--- src/rtl/fifo_pkg.sv ---
// Shared definitions for the dual-clock FIFO and its read-side stream consumer.
package fifo_pkg;

  localparam int DSIZE_DEF     = 8;
  localparam int BURST_LEN_DEF = 4;
  localparam int BCW_DEF       = 2;
  localparam int CNTW_DEF      = 16;

  typedef enum logic [1:0] {
    IDLE   = 2'd0,
    RUN    = 2'd1,
    FINISH = 2'd2
  } state_t;

endpackage

--- src/rtl/fifo_rd_stream_if.sv ---
// FIFO read port plus valid/ready output stream of the read-side consumer.
interface fifo_rd_stream_if
  import fifo_pkg::*;
#(
  parameter int DSIZE = DSIZE_DEF
);

  logic             rempty;
  logic [DSIZE-1:0] rdata;
  logic             rinc;
  logic             m_valid;
  logic [DSIZE-1:0] m_data;
  logic             m_last;
  logic             m_ready;

  modport master (
    input  rempty, rdata, m_ready,
    output rinc, m_valid, m_data, m_last
  );

  modport slave (
    output rempty, rdata, m_ready,
    input  rinc, m_valid, m_data, m_last
  );

endinterface

--- src/rtl/fifo_rd_stream_skid_buf2.sv ---
// Two-entry {last, data} buffer with occupancy count; entry 0 is always the head.
module skid_buf2
  import fifo_pkg::*;
#(
  parameter int DSIZE = DSIZE_DEF
) (
  input  logic             rclk,
  input  logic             rrst,
  input  logic             push,
  input  logic             push_last,
  input  logic [DSIZE-1:0] push_data,
  input  logic             pop,
  output logic             head_last,
  output logic [DSIZE-1:0] head_data,
  output logic [1:0]       level
);

  logic [DSIZE:0] ent0;
  logic [DSIZE:0] ent1;
  logic [DSIZE:0] din;

  assign din = {push_last, push_data};
  assign {head_last, head_data} = ent0;

  // The producer never pushes at level 2 and the consumer never pops at level 0.
  always_ff @(posedge rclk or posedge rrst) begin
    if (rrst) begin
      ent0  <= '0;
      ent1  <= '0;
      level <= 2'd0;
    end else begin
      case ({push, pop})
        2'b10: begin
          if (level == 2'd0) ent0 <= din;
          else               ent1 <= din;
          level <= level + 2'd1;
        end
        2'b01: begin
          ent0  <= ent1;
          level <= level - 2'd1;
        end
        2'b11: begin
          if (level == 2'd1) begin
            ent0 <= din;
          end else begin
            ent0 <= ent1;
            ent1 <= din;
          end
        end
        default: ;
      endcase
    end
  end

endmodule

--- src/rtl/fifo_rd_stream.sv ---
// Read-domain consumer: pops the FIFO into a 2-entry buffer and streams words
// out in fixed-length frames, stopping only on frame boundaries.
module fifo_rd_stream
  import fifo_pkg::*;
#(
  parameter int DSIZE     = DSIZE_DEF,
  parameter int BURST_LEN = BURST_LEN_DEF,
  parameter int BCW       = BCW_DEF,
  parameter int CNTW      = CNTW_DEF
) (
  input  logic            rclk,
  input  logic            rrst,
  fifo_rd_stream_if.master bus,
  input  logic            en,
  output logic [CNTW-1:0] word_cnt,
  output logic [1:0]      buf_level,
  output logic            busy
);

  localparam logic [BCW-1:0] LAST_BEAT = BCW'(BURST_LEN - 1);

  state_t           state;
  state_t           state_next;
  logic [BCW-1:0]   beat_cnt;
  logic [BCW-1:0]   beat_cnt_next;
  logic             beat_wrap;
  logic             xfer;
  logic             buf_last;
  logic [DSIZE-1:0] buf_data;

  // Pop depends only on state, buffer level and the registered empty flag.
  assign bus.rinc  = (state == RUN || state == FINISH) && !bus.rempty && (buf_level != 2'd2);
  assign beat_wrap = (beat_cnt == LAST_BEAT);
  assign xfer      = bus.m_valid && bus.m_ready;

  assign bus.m_valid = (buf_level != 2'd0);
  assign bus.m_data  = buf_data;
  assign bus.m_last  = buf_last;
  assign busy        = (state != IDLE);

  always_comb begin
    beat_cnt_next = beat_cnt;
    if (bus.rinc) beat_cnt_next = beat_wrap ? '0 : beat_cnt + 1'b1;
  end

  skid_buf2 #(
    .DSIZE (DSIZE)
  ) u_buf (
    .rclk      (rclk),
    .rrst      (rrst),
    .push      (bus.rinc),
    .push_last (beat_wrap),
    .push_data (bus.rdata),
    .pop       (xfer),
    .head_last (buf_last),
    .head_data (buf_data),
    .level     (buf_level)
  );

  always_ff @(posedge rclk or posedge rrst) begin
    if (rrst) begin
      state    <= IDLE;
      beat_cnt <= '0;
      word_cnt <= '0;
    end else begin
      state    <= state_next;
      beat_cnt <= beat_cnt_next;
      if (xfer) word_cnt <= word_cnt + 1'b1;
    end
  end

  // Leaving RUN/FINISH is allowed only once the current frame is complete.
  always_comb begin
    state_next = state;
    case (state)
      IDLE:   if (en) state_next = RUN;
      RUN:    if (!en) state_next = (beat_cnt_next == '0) ? IDLE : FINISH;
      FINISH: begin
        if (en)                        state_next = RUN;
        else if (beat_cnt_next == '0)  state_next = IDLE;
      end
      default: state_next = IDLE;
    endcase
  end

endmodule
--- src/flat_wrapper.sv ---
// flat-port wrapper written by rule: the top's interface ports become plain ports
module fifo_rd_stream_flat import fifo_pkg::*;
#(
  parameter int DSIZE     = DSIZE_DEF,
  parameter int BURST_LEN = BURST_LEN_DEF,
  parameter int BCW       = BCW_DEF,
  parameter int CNTW      = CNTW_DEF
)
  (rclk, rrst, en, word_cnt, buf_level, busy, bus_rempty, bus_rdata, bus_m_ready, bus_rinc, bus_m_valid, bus_m_data, bus_m_last);
  fifo_rd_stream_if #(.DSIZE(DSIZE)) bus_i ();
  input  logic rclk;
  input  logic rrst;
  input  logic en;
  output logic [CNTW-1:0] word_cnt;
  output logic [1:0] buf_level;
  output logic busy;
  input wire logic [$bits(bus_i.rempty)-1:0] bus_rempty;
  input wire logic [$bits(bus_i.rdata)-1:0] bus_rdata;
  input wire logic [$bits(bus_i.m_ready)-1:0] bus_m_ready;
  output wire logic [$bits(bus_i.rinc)-1:0] bus_rinc;
  output wire logic [$bits(bus_i.m_valid)-1:0] bus_m_valid;
  output wire logic [$bits(bus_i.m_data)-1:0] bus_m_data;
  output wire logic [$bits(bus_i.m_last)-1:0] bus_m_last;
  assign bus_i.rempty = bus_rempty;
  assign bus_i.rdata = bus_rdata;
  assign bus_i.m_ready = bus_m_ready;
  assign bus_rinc = bus_i.rinc;
  assign bus_m_valid = bus_i.m_valid;
  assign bus_m_data = bus_i.m_data;
  assign bus_m_last = bus_i.m_last;
  fifo_rd_stream #(.DSIZE(DSIZE), .BURST_LEN(BURST_LEN), .BCW(BCW), .CNTW(CNTW)) u_core (.rclk(rclk), .rrst(rrst), .bus(bus_i), .en(en), .word_cnt(word_cnt), .buf_level(buf_level), .busy(busy));
endmodule
--- config.mk ---
export PLATFORM = asap7
export DESIGN_NAME = fifo_rd_stream_flat
export DESIGN_NICKNAME = d
export VERILOG_FILES = /design/src/rtl/fifo_pkg.sv /design/src/rtl/fifo_rd_stream_if.sv /design/src/rtl/fifo_rd_stream_skid_buf2.sv /design/src/rtl/fifo_rd_stream.sv /design/src/flat_wrapper.sv
export SDC_FILE = /design/constraint.sdc
export NUM_CORES = 1
export LEC_CHECK = 0
export BUFFER_PORTS_ARGS = -buffer_cell BUFx2_ASAP7_75t_R
export CAP_MARGIN = 10
export CORE_ASPECT_RATIO = 1.4
export CORE_MARGIN = 1.2
export CORE_UTILIZATION = 45
export CORNER = BC
export CTS_BUF_LIST = BUFx4_ASAP7_75t_R BUFx8_ASAP7_75t_R
export DETAILED_ROUTE_END_ITERATION = 7
export GPL_ROUTABILITY_DRIVEN = 0
export HOLD_SLACK_MARGIN = 3.0
export PLACE_DENSITY_LB_ADDON = 0.12
export SYNTH_ARGS = -nofsm -noshare
export SYNTH_HDL_FRONTEND = slang
export SYNTH_HIERARCHICAL = 1
export SYNTH_MINIMUM_KEEP_SIZE = 0
export SYNTH_SLANG_ARGS = --single-unit
--- constraint.sdc ---
# times in ps, capacitances in fF
create_clock -name rclk -period 370 [get_ports rclk]
set_clock_uncertainty 10 [all_clocks]
set_input_delay 55.5 -clock rclk [delete_from_list [all_inputs] [get_ports rclk]]
set_output_delay 55.5 -clock rclk [all_outputs]
set_load 0.5 [all_outputs]
==> Yosys cells after proc, flatten, opt, wreduce, memory -nomap -nowiden <==
Index checks and enable logic that the tools add are counted.
{ "word_totals": {"reg_bits": 40, "word_cells": 55, "out_inout_bits": 30, "in_bits": 13} }
{ "classes": {"eq_ne": 14, "muxes": 15, "n_addsub": 4, "n_reduce_logical": 16} }
{ "op_table": {"columns": ["cell", "n"], "rows": [
  ["$mux 9", 4],
  ["$pmux 9 s3", 1],
  ["$pmux 9 s2", 1],
  ["$add 16x1->16 const B", 1],
  ["$mux 2", 7],
  ["$ne 2x2->1 const B", 6],
  ["$eq 2x2->1 const B", 4],
  ["$reduce_bool 2->1", 4],
  ["$eq 2x1->1 const B", 3],
  ["$logic_not 2->1", 3],
  ["$pmux 2 s3", 1],
  ["$reduce_and 3->1", 2],
  ["$add 2x1->2 const B", 2],
  ["$pmux 2 s2", 1],
  ["$logic_and 1x1->1", 3],
  ["$ne 3x3->1 const B", 1],
  ["$reduce_bool 3->1", 1],
  ["$reduce_and 2->1", 1],
  ["$sub 2x1->2 const B", 1],
  ["$logic_not 1->1", 1],
  ["$logic_or 1x1->1", 1]
]} }

==> Longest topological paths before layout <==
Gate-level depths: netlist of the first run.
{ "depth": {"word_depth": 9, "mapped_depth": 9, "ltp_nobuf": 7} }

==> Hierarchy <==
Netlist of the first run, hierarchy kept.
{ "by_module_without_submodules": {"columns": ["module", "seq_area_each_um2", "area_each_um2", "instances", "cells_each"], "rows": [
  ["fifo_rd_stream", 7.582, 14.682, 1, 91],
  ["skid_buf2", 7.582, 14.463, 1, 99]
]} }

==> Worst setup path before layout of the first run <==
OpenSTA, ideal clock, no wires.
{ "synth_path": {"kind": "reg2reg", "from": "register u_core.u_buf.level[0]", "to": "register u_core.u_buf.ent1[0]", "arrival_time_ps": 229.1, "setup_slack_ps": 116.2, "path_buffers": 2, "path_stages_with_launch": 10, "required_ps": 345.4, "setup_time_ps": 14.6, "period_less_slack_ps": 253.8, "path_cell_list": "DFFASRHQNx1 > INVx1 > OAI21x1 > INVx1 > XOR2x2 > AO21x1 > BUFx6f > BUFx6f > NAND2x1 > OA21x2"} }
{ "synth_via": {"elab_chain_cells": 5, "elab_cells_between_ends": 13, "cone_classes": "eq/ne: 6; mux: 1; reduce/logical: 6"} }
{ "synth_lines": {"columns": ["item", "line", "text"], "rows": [
  ["from (decl)", "fifo_rd_stream_skid_buf2.sv:15", "output logic [1:0] level"],
  ["from (signal assigned)", "fifo_rd_stream_skid_buf2.sv:36", "level <= level + 2'd1;"],
  ["from (signal assigned)", "fifo_rd_stream_skid_buf2.sv:40", "level <= level - 2'd1;"],
  ["$reduce_bool 2->1 *", "fifo_rd_stream.sv:36", "assign bus.m_valid = (buf_level != 2'd0);"],
  ["$logic_and 1x1->1 *", "fifo_rd_stream.sv:34", "assign xfer = bus.m_valid && bus.m_ready;"],
  ["net u_core.xfer", "fifo_rd_stream.sv:27", "logic xfer;"],
  ["$eq 2x2->1", "fifo_rd_stream_skid_buf2.sv:32", "case ({push, pop})"],
  ["$ne 2x2->1 (no line) or $reduce_bool 2->1 (tied branches)", null, null],
  ["$reduce_and 3->1 (no line)", null, null],
  ["to (signal assigned)", "fifo_rd_stream_skid_buf2.sv:35", "else ent1 <= din;"],
  ["to (signal assigned)", "fifo_rd_stream_skid_buf2.sv:47", "ent1 <= din;"],
  ["to (decl)", "fifo_rd_stream_skid_buf2.sv:19", "logic [DSIZE:0] ent1;"]
]} }
The timed path passes the listed nets; every way through them passes the cells marked *.
A chain may end at the register's enable or synchronous reset.

==> Final worst setup path of the first run <==
{ "layout_path": {"from": "register u_core.u_buf.level[0]", "to": "register u_core.u_buf.ent1[7]"} }
Same word-level chain as after synthesis.

==> results of run 1 <==
## registers in the layout (all words and copies together), names as in the netlist
signal              count
u_core/word_cnt        16
u_core/u_buf/level      2
u_core/u_buf/ent1       9
u_core/state            2
u_core/beat_cnt         2
u_core/u_buf/ent0       9
## worst max-delay path: cells and delay by family (launching register included)
| kind | cells | cell delay, ps |
|---|---|---|
| AO/OA/AOI/OAI | 3 | 121 |
| XOR/XNOR | 1 | 34 |
| buffers and inverters | 2 | 56 |
| flip-flops | 1 | 58 |
## path summary, 6_finish.rpt
check                                 startpoint              endpoint  slack, ps  depth (start not counted)
max                        u_core/u_buf/level[0]  u_core/u_buf/ent1[7]         74                          6
min                                           en       u_core/state[0]         14                          2
max reg2reg                u_core/u_buf/level[0]  u_core/u_buf/ent1[7]         74                          6
min reg2reg                  u_core/word_cnt[15]   u_core/word_cnt[15]         32                          2
max in group asynchronous                   rrst    u_core/word_cnt[8]        295                          2
min in group asynchronous                   rrst  u_core/u_buf/ent0[5]         32                          2
## stage by stage
| step | instances | total power [mW] |
|---|---|---|
| final | 342 | 0.726 |
| after global routing | 342 | 0.755 |
| after CTS | 342 | 0.730 |
| after detailed placement | 335 | 0.642 |
| after global placement | 335 | 0.638 |
| after floorplan | 228 | 0.570 |
## cell type report
| class | instances | area, um^2 |
|---|---|---|
| fillers | 358 | 25.8 |
| flip-flops and latches | 40 | 15.2 |
| multi-input cells | 102 | 11.6 |
| repair buffers | 42 | 3.06 |
| well taps | 68 | 1.98 |
| inverters | 43 | 1.88 |
| tie cells | 40 | 1.75 |
| clock buffers | 6 | 0.612 |
| clock inverters | 1 | 0.0583 |
## kinds of logic after synthesis
family                 count (synthesis)
AO/OA/AOI/OAI                         29
XOR/XNOR                              21
buffers and inverters                 46
flip-flops                            40
other                                  2
AND/OR/NAND/NOR                       52
## routing by layer
metal	global-route usage	up-vias	share of wire
M1	-	723	-
M2	0.125	1029	0.36
M3	0.131	128	0.51
M4	0.0238	24	0.089
M5	0.0206	0	0.039
M6	0	0	0
M7	0	-	0
## cells in the final DEF, fill, tap and decap left out, drive strengths merged, types with 2 or more instances in the layout
cell type  Yosys  final
OR4            4      4
AOI211         2      2
INV           43     44
XNOR2         20     20
NAND2         12     12
OR2            2      2
DFFASRHQN     40     40
AND2           5      5
NOR2          15     15
TIEHI          2     40
AO21           4      4
AO221          8      8
OR5            3      3
OA21          12     12
BUF            3     48
OR3            9      9
OA211          2      2
## report_power, final
part	internal (mW)	total, mW	switching, mW
sequential	0.251	0.312	0.0605
combinational	0.185	0.324	0.139
clock	0.0397	0.0900	0.0502
## Yosys cell counts
library cell and count:
OA21x2_ASAP7_75t_R 12, AND2x2_ASAP7_75t_R 5, INVx1_ASAP7_75t_R 43, OR5x1_ASAP7_75t_R 3, OA211x2_ASAP7_75t_R 2, OR3x2_ASAP7_75t_R 1
TIEHIx1_ASAP7_75t_R 2, AOI211x1_ASAP7_75t_R 2, XNOR2x2_ASAP7_75t_R 18, OR4x1_ASAP7_75t_R 2, AO21x1_ASAP7_75t_R 4, AO221x1_ASAP7_75t_R 8
BUFx3_ASAP7_75t_R 1, AND3x1_ASAP7_75t_R 1, XNOR2x1_ASAP7_75t_R 2, OR3x4_ASAP7_75t_R 1, DFFASRHQNx1_ASAP7_75t_R 40, AND4x1_ASAP7_75t_R 1
NAND2x1_ASAP7_75t_R 12, OR4x2_ASAP7_75t_R 2, OR3x1_ASAP7_75t_R 7, XOR2x2_ASAP7_75t_R 1, OR2x2_ASAP7_75t_R 2, OAI21x1_ASAP7_75t_R 1
NOR2x1_ASAP7_75t_R 15, BUFx6f_ASAP7_75t_R 2
==> reports/summary.log, run 1 <==
[status] status finished, final reports clean
[drt] Post-DRT Antenna Nets 0
[sta] unrepaired setup endpoints after global routing no
[sta] f_max 3380 MHz
[synthesis] synthesized-area fraction occupied by ao, oa, aoi and oai cells 0.118
[grt] gr ovfl total 0
[final_layout] layout overhead on the synthesized area 24.0%
[cts] clock sink count 40
[min_path] worst min path class in2reg
[job] max-cap violation count 0
[cts] number of buffers between clock root and the deepest sink 2
[synthesis] proportion of netlist area held by the largest area contributor 0.520
[grt] global-route usage over all layers 0.0616
[drt] post-DR wirelength/cell 1.50 um
[synthesis] largest family of logic cells by synthesized area simple AND/OR/NAND/NOR gates
[synthesis] library cell with the largest summed area after synthesis DFFASRHQNx1_ASAP7_75t_R
[sta] Period Utilization, post-route 0.799
[cts] setup fix buffers added after clock tree synthesis 0
[sta] Fin Hold WS 14.4 ps
[cts] cell at the root of the clock tree BUFx4_ASAP7_75t_R
[synthesis] cell area after synthesis 29.1 um^2
[synthesis] post-synthesis sequential area ratio 0.520
[placed_design] count of port buffers added during placement 42
[grt] largest net degree at the start of global routing 21
[sta] Final Hold Viols 0
[critical_path] master of the slowest instance on the critical path AO21x1_ASAP7_75t_R
[synthesis] share of synthesized cell area in full adder, half adder and majority cells 0
[cts] CTS tree done
[die] initial cell density of the core 0.470
[drt] Initial DRT Pass Iterations 2
[critical_path] critical path data required time 389 ps
[critical_path] crit start category register
[drt] vias per cell 5.57
[sta] final period demand of the worst path 296 ps
[critical_path] critical path's largest stage delay 59 ps
[critical_path] critical-path maximum fanout 18
[sta] Worst slew margin 0.603
[critical_path] worst path arrival time 314 ps
[critical_path] nature of the critical path endpoint register
[placed_design] area post-placement 35.5 um^2
[grt] via count of the first global-routing pass 1836
[drt] aggregate routed wire length 514 um
[cts] number of hold-repair buffers added at the cts stage 0
[grt] wire length of the first global-routing pass 869 um
[final_layout] core occupancy in the finished layout 0.583
[synthesis] yosys warns 34
[die] FP Rows 34
[final_layout] ratio of cells with drive above 1 in the final layout 0.339
[drt] detailed router's first-iteration violation count 36
[synthesis] Area contributors post-synth DFFASRHQNx1_ASAP7_75t_R 52%, XNOR2x2_ASAP7_75t_R 9.9%, INVx1_ASAP7_75t_R 6.5%, NOR2x1_ASAP7_75t_R 4.5%, OA21x2_ASAP7_75t_R 4.2%
[critical_path] cell-by-cell trace of the critical path INVx1 > OAI21x1 > INVx1 > XOR2x2 > AO21x1 > OA21x2
[cts] number of gates given a new drive strength after cts 0
[critical_path] critical setup path kind reg2reg
[sta] final setup violating endpoints 0
[power] standby leakage power 16.8 nW
[drt] routed length on M2 185 um
[final_layout] number of nets in the layout 287
[placed_design] Detail Placement HPWL 398 um
[cts] Skew-Pair Late Insertion Delay 41 ps
[synthesis] Synth Area per Inst 0.153 um^2
[drt] DRC viols 0
[synthesis] post-synthesis share of cell area spent on xor and xnor gates 0.117
[critical_path] Most Frequent Cell on Critical Path INVx1_ASAP7_75t_R
[die] # IOs 43
[die] Die Width 9.20 um
[synthesis] library cells used by synthesis 26
[final_layout] number of antenna cells inserted 0
[placed_design] pre-CTS setup slack 81.4 ps
[sta] final worst setup slack 74.4 ps
[drt] M3 WL 263 um
[cts] clock slew at reported path FFs 17 ps
[power] PwrDens 20100 nW/um^2
[synthesis] number of storage elements in the synthesis netlist 40
[cts] Num CTS Buffers 5
[sta] final-report max-slew violation count 0
[cts] CTS HTree Levels 2
[sta] Sum Neg Setup Slack 0 ps
[synthesis] count of mapped cells out of synthesis 190
[drt] wire length on M4 46 um
[final_layout] final design instance area without fill 36.1 um^2
[die] Die Ht 11.9 um
[sta] actual slew at the worst max-slew pin 127 ps
[power] worst voltage drop across the vdd grid 0.00350 V
[synthesis] simple-gate share of the synthesized area 0.165
[die] die area 110 um^2
[drt] total via count in the routed design 1904
[die] floorplan core area 62.0 um^2
(Power assumes the default switching activity.)
==> run 2, diff against run 1 <==
Clock period 370 ps to 300 ps, I/O delays scaled along.
==> reports/summary.log, run 2 (synthesis gave the netlist of run 1 again) <==
[cts] CTS HTree Levels 2 [unchanged]
[cts] CTS tree done
[cts] cell at the root of the clock tree BUFx4_ASAP7_75t_R
[drt] vias per cell 5.45 [-2.1%]
[sta] Worst slew margin 0.621 [+0.0183]
[grt] via count of the first global-routing pass 1827 [-0.49%]
[power] Final Total Pwr 921 uW [+27%]
[critical_path] crit start category register
[die] Die Width 9.20 um [unchanged]
[critical_path] worst reg-to-reg path cell count 8 [+2]
[final_layout] number of nets in the layout 291 [+1.4%]
[placed_design] Detail Placement HPWL 380 um [-4.4%]
[sta] Final Hold Viols 0 [unchanged]
[placed_design] count of port buffers added during placement 42 [unchanged]
[cts] clock slew at reported path FFs 17 ps [about the same]
[die] Die Ht 11.9 um [unchanged]
[cts] clock sink count 40 [unchanged]
[grt] M2 Track Usage GR 0.113 [-0.0117]
[final_layout] final-layout fill cell count 342 [-4.5%]
[die] die area 110 um^2 [unchanged]
[final_layout] layout overhead on the synthesized area 25.9%
[grt] M4 Track Usage GR 0.0238 [unchanged]
[grt] largest net degree at the start of global routing 21 [unchanged]
[cts] number of buffers between clock root and the deepest sink 2 [unchanged]
[drt] total via count in the routed design 1892 [-0.63%]
[die] # IOs 43 [unchanged]
[die] initial cell density of the core 0.470 [unchanged]
[critical_path] critical-path maximum fanout 7 [-11]
[sta] Fin Hold WS 7.61 ps [-6.76 ps]
[sta] f_max 3820 MHz
[drt] Initial DRT Pass Iterations 3 [+1]
[critical_path] master of the slowest instance on the critical path DFFASRHQNx1_ASAP7_75t_R
[final_layout] Reg with most FFs u_core/word_cnt
[drt] aggregate routed wire length 493 um [-4.1%]
[critical_path] worst path arrival time 207 ps [-107 ps]
[min_path] cell depth of the worst min-delay path 2 [unchanged]
[final_layout] max FFs per register 16 [unchanged]
[final_layout] area used by sequential logic in the layout 15.2 um^2 [unchanged]
[drt] DRC viols 0 [unchanged]
[sta] final setup violating endpoints 0 [unchanged]
[job] max-cap violation count 0 [unchanged]
[final_layout] area of the multi-input gates 11.6 um^2 [unchanged]
[grt] most used routing layer in global routing M3
[critical_path] family of cells with the greatest summed delay on the critical path buffers and inverters
[status] status finished, final reports clean
[sta] final period demand of the worst path 262 ps
[cts] Skew-Pair Late Insertion Delay 42 ps [about the same]
[cts] Num CTS Buffers 5 [unchanged]
[critical_path] Most Frequent Cell on Critical Path INVx1_ASAP7_75t_R
[sta] Period Utilization, post-route 0.874
[power] worst voltage drop across the vdd grid 0.00444 V [+27%]
[power] standby leakage power 17.4 nW [+3.0%]
[critical_path] critical path's largest stage delay 57 ps [-2 ps]
[final_layout] ratio of cells with drive above 1 in the final layout 0.351 [+0.0118]
[sta] Sum Neg Setup Slack 0 ps [unchanged]
[critical_path] critical setup path kind reg2out
[critical_path] critical path data required time 245 ps [-144 ps]
[drt] detailed router's first-iteration violation count 39 [+8.3%]
[sta] actual slew at the worst max-slew pin 121 ps [-5.85 ps]
[die] floorplan core area 62.0 um^2 [unchanged]
[critical_path] Buffers & Inverters on Critical Path 4 [+2]
[cts] setup fix buffers added after clock tree synthesis 0 [unchanged]
[sta] final-report max-slew violation count 0 [unchanged]
[grt] gr ovfl total 0 [unchanged]
[min_path] worst min path class in2reg
[sta] final worst setup slack 37.9 ps [-36.5 ps]
[sta] unrepaired setup endpoints after global routing no
[drt] Post-DRT Antenna Nets 0 [unchanged]
[grt] global-route usage over all layers 0.0597 [-0.00195]
[grt] wire length of the first global-routing pass 837 um [-3.7%]
[final_layout] Top Registers u_core/word_cnt: 16 flops, u_core/u_buf/ent0: 9 flops, u_core/u_buf/ent1: 9 flops
[die] FP Rows 34 [unchanged]
[final_layout] highest-count cells in the layout ignoring fill and taps 43 x BUFx2_ASAP7_75t_R, 43 x INVx1_ASAP7_75t_R, 40 x DFFASRHQNx1_ASAP7_75t_R, 40 x TIEHIx1_ASAP7_75t_R, 18 x XNOR2x2_ASAP7_75t_R
[drt] post-DR wirelength/cell 1.42 um [-5.5%]
[grt] M3 Use GR 0.126 [-0.00489]
[placed_design] pre-CTS setup slack 61.5 ps [-20.0 ps]
[power] PwrDens 25100 nW/um^2 [+25%]
[critical_path] cell-by-cell trace of the critical path INVx1 > INVx1 > AOI211x1 > BUFx3 > BUFx2
[critical_path] count of cell instances traversed by the critical path 5 [-1]
[critical_path] nature of the critical path endpoint primary output
[final_layout] number of antenna cells inserted 0 [unchanged]
## run 2: cell count changes in the layout (fill, tap and decap cells not counted), sizes merged
cell / delta
BUF: +6
INV: -1
## run 2: stage by stage
stage / util / instances / instance area, um^2
2_1_floorplan: - / 228 / 30.8
3_3_place_gp: 0.577 / 338 / 35.7
3_5_place_dp: 0.577 / 338 / 35.7
4_1_cts: 0.591 / 346 / 36.6
5_1_grt: 0.592 / 347 / 36.7
6_report: 0.592 / 347 / 36.7
## run 2: cell type report
cell class / count / share of cell area
flip-flops and latches: 40 / 0.413
multi-input cells: 102 / 0.317
repair buffers: 46 / 0.0926
well taps: 68 / 0.0540
inverters: 43 / 0.0513
tie cells: 40 / 0.0477
clock buffers: 8 / 0.0242
## run 2: final timing paths
check	end	from	slack, ps
hold / removal	u_core/u_buf/ent1[5]	bus_rdata[5]	8
min in group asynchronous	u_core/word_cnt[0]	rrst	22
max in group asynchronous	u_core/u_buf/ent0[6]	rrst	237
setup reg to reg	u_core/u_buf/ent1[4]	u_core/u_buf/level[0]	57
hold reg to reg	u_core/word_cnt[15]	u_core/word_cnt[15]	32
setup / recovery	bus_rinc	u_core/u_buf/level[0]	38
## run 2: layer usage
metal	part of all wire	wire (um)
M7	0	0
M6	0	0
M5	0.055	27
M4	0.067	33
M3	0.50	246
M2	0.37	184
## run 2: report_power, final
part / internal [mW] / switching (mW)
registers: 0.310 / 0.0746
logic: 0.233 / 0.171
clock network: 0.0705 / 0.0622
## run 2: what timing repair did
| item | 4_1_cts | 5_1_grt |
|---|---|---|
| gates resized for setup | 0 | 0 |
| setup endpoints to repair | 0 | 0 |
| hold buffers | 0 | 1 |
| hold endpoints to repair | 0 | 1 |
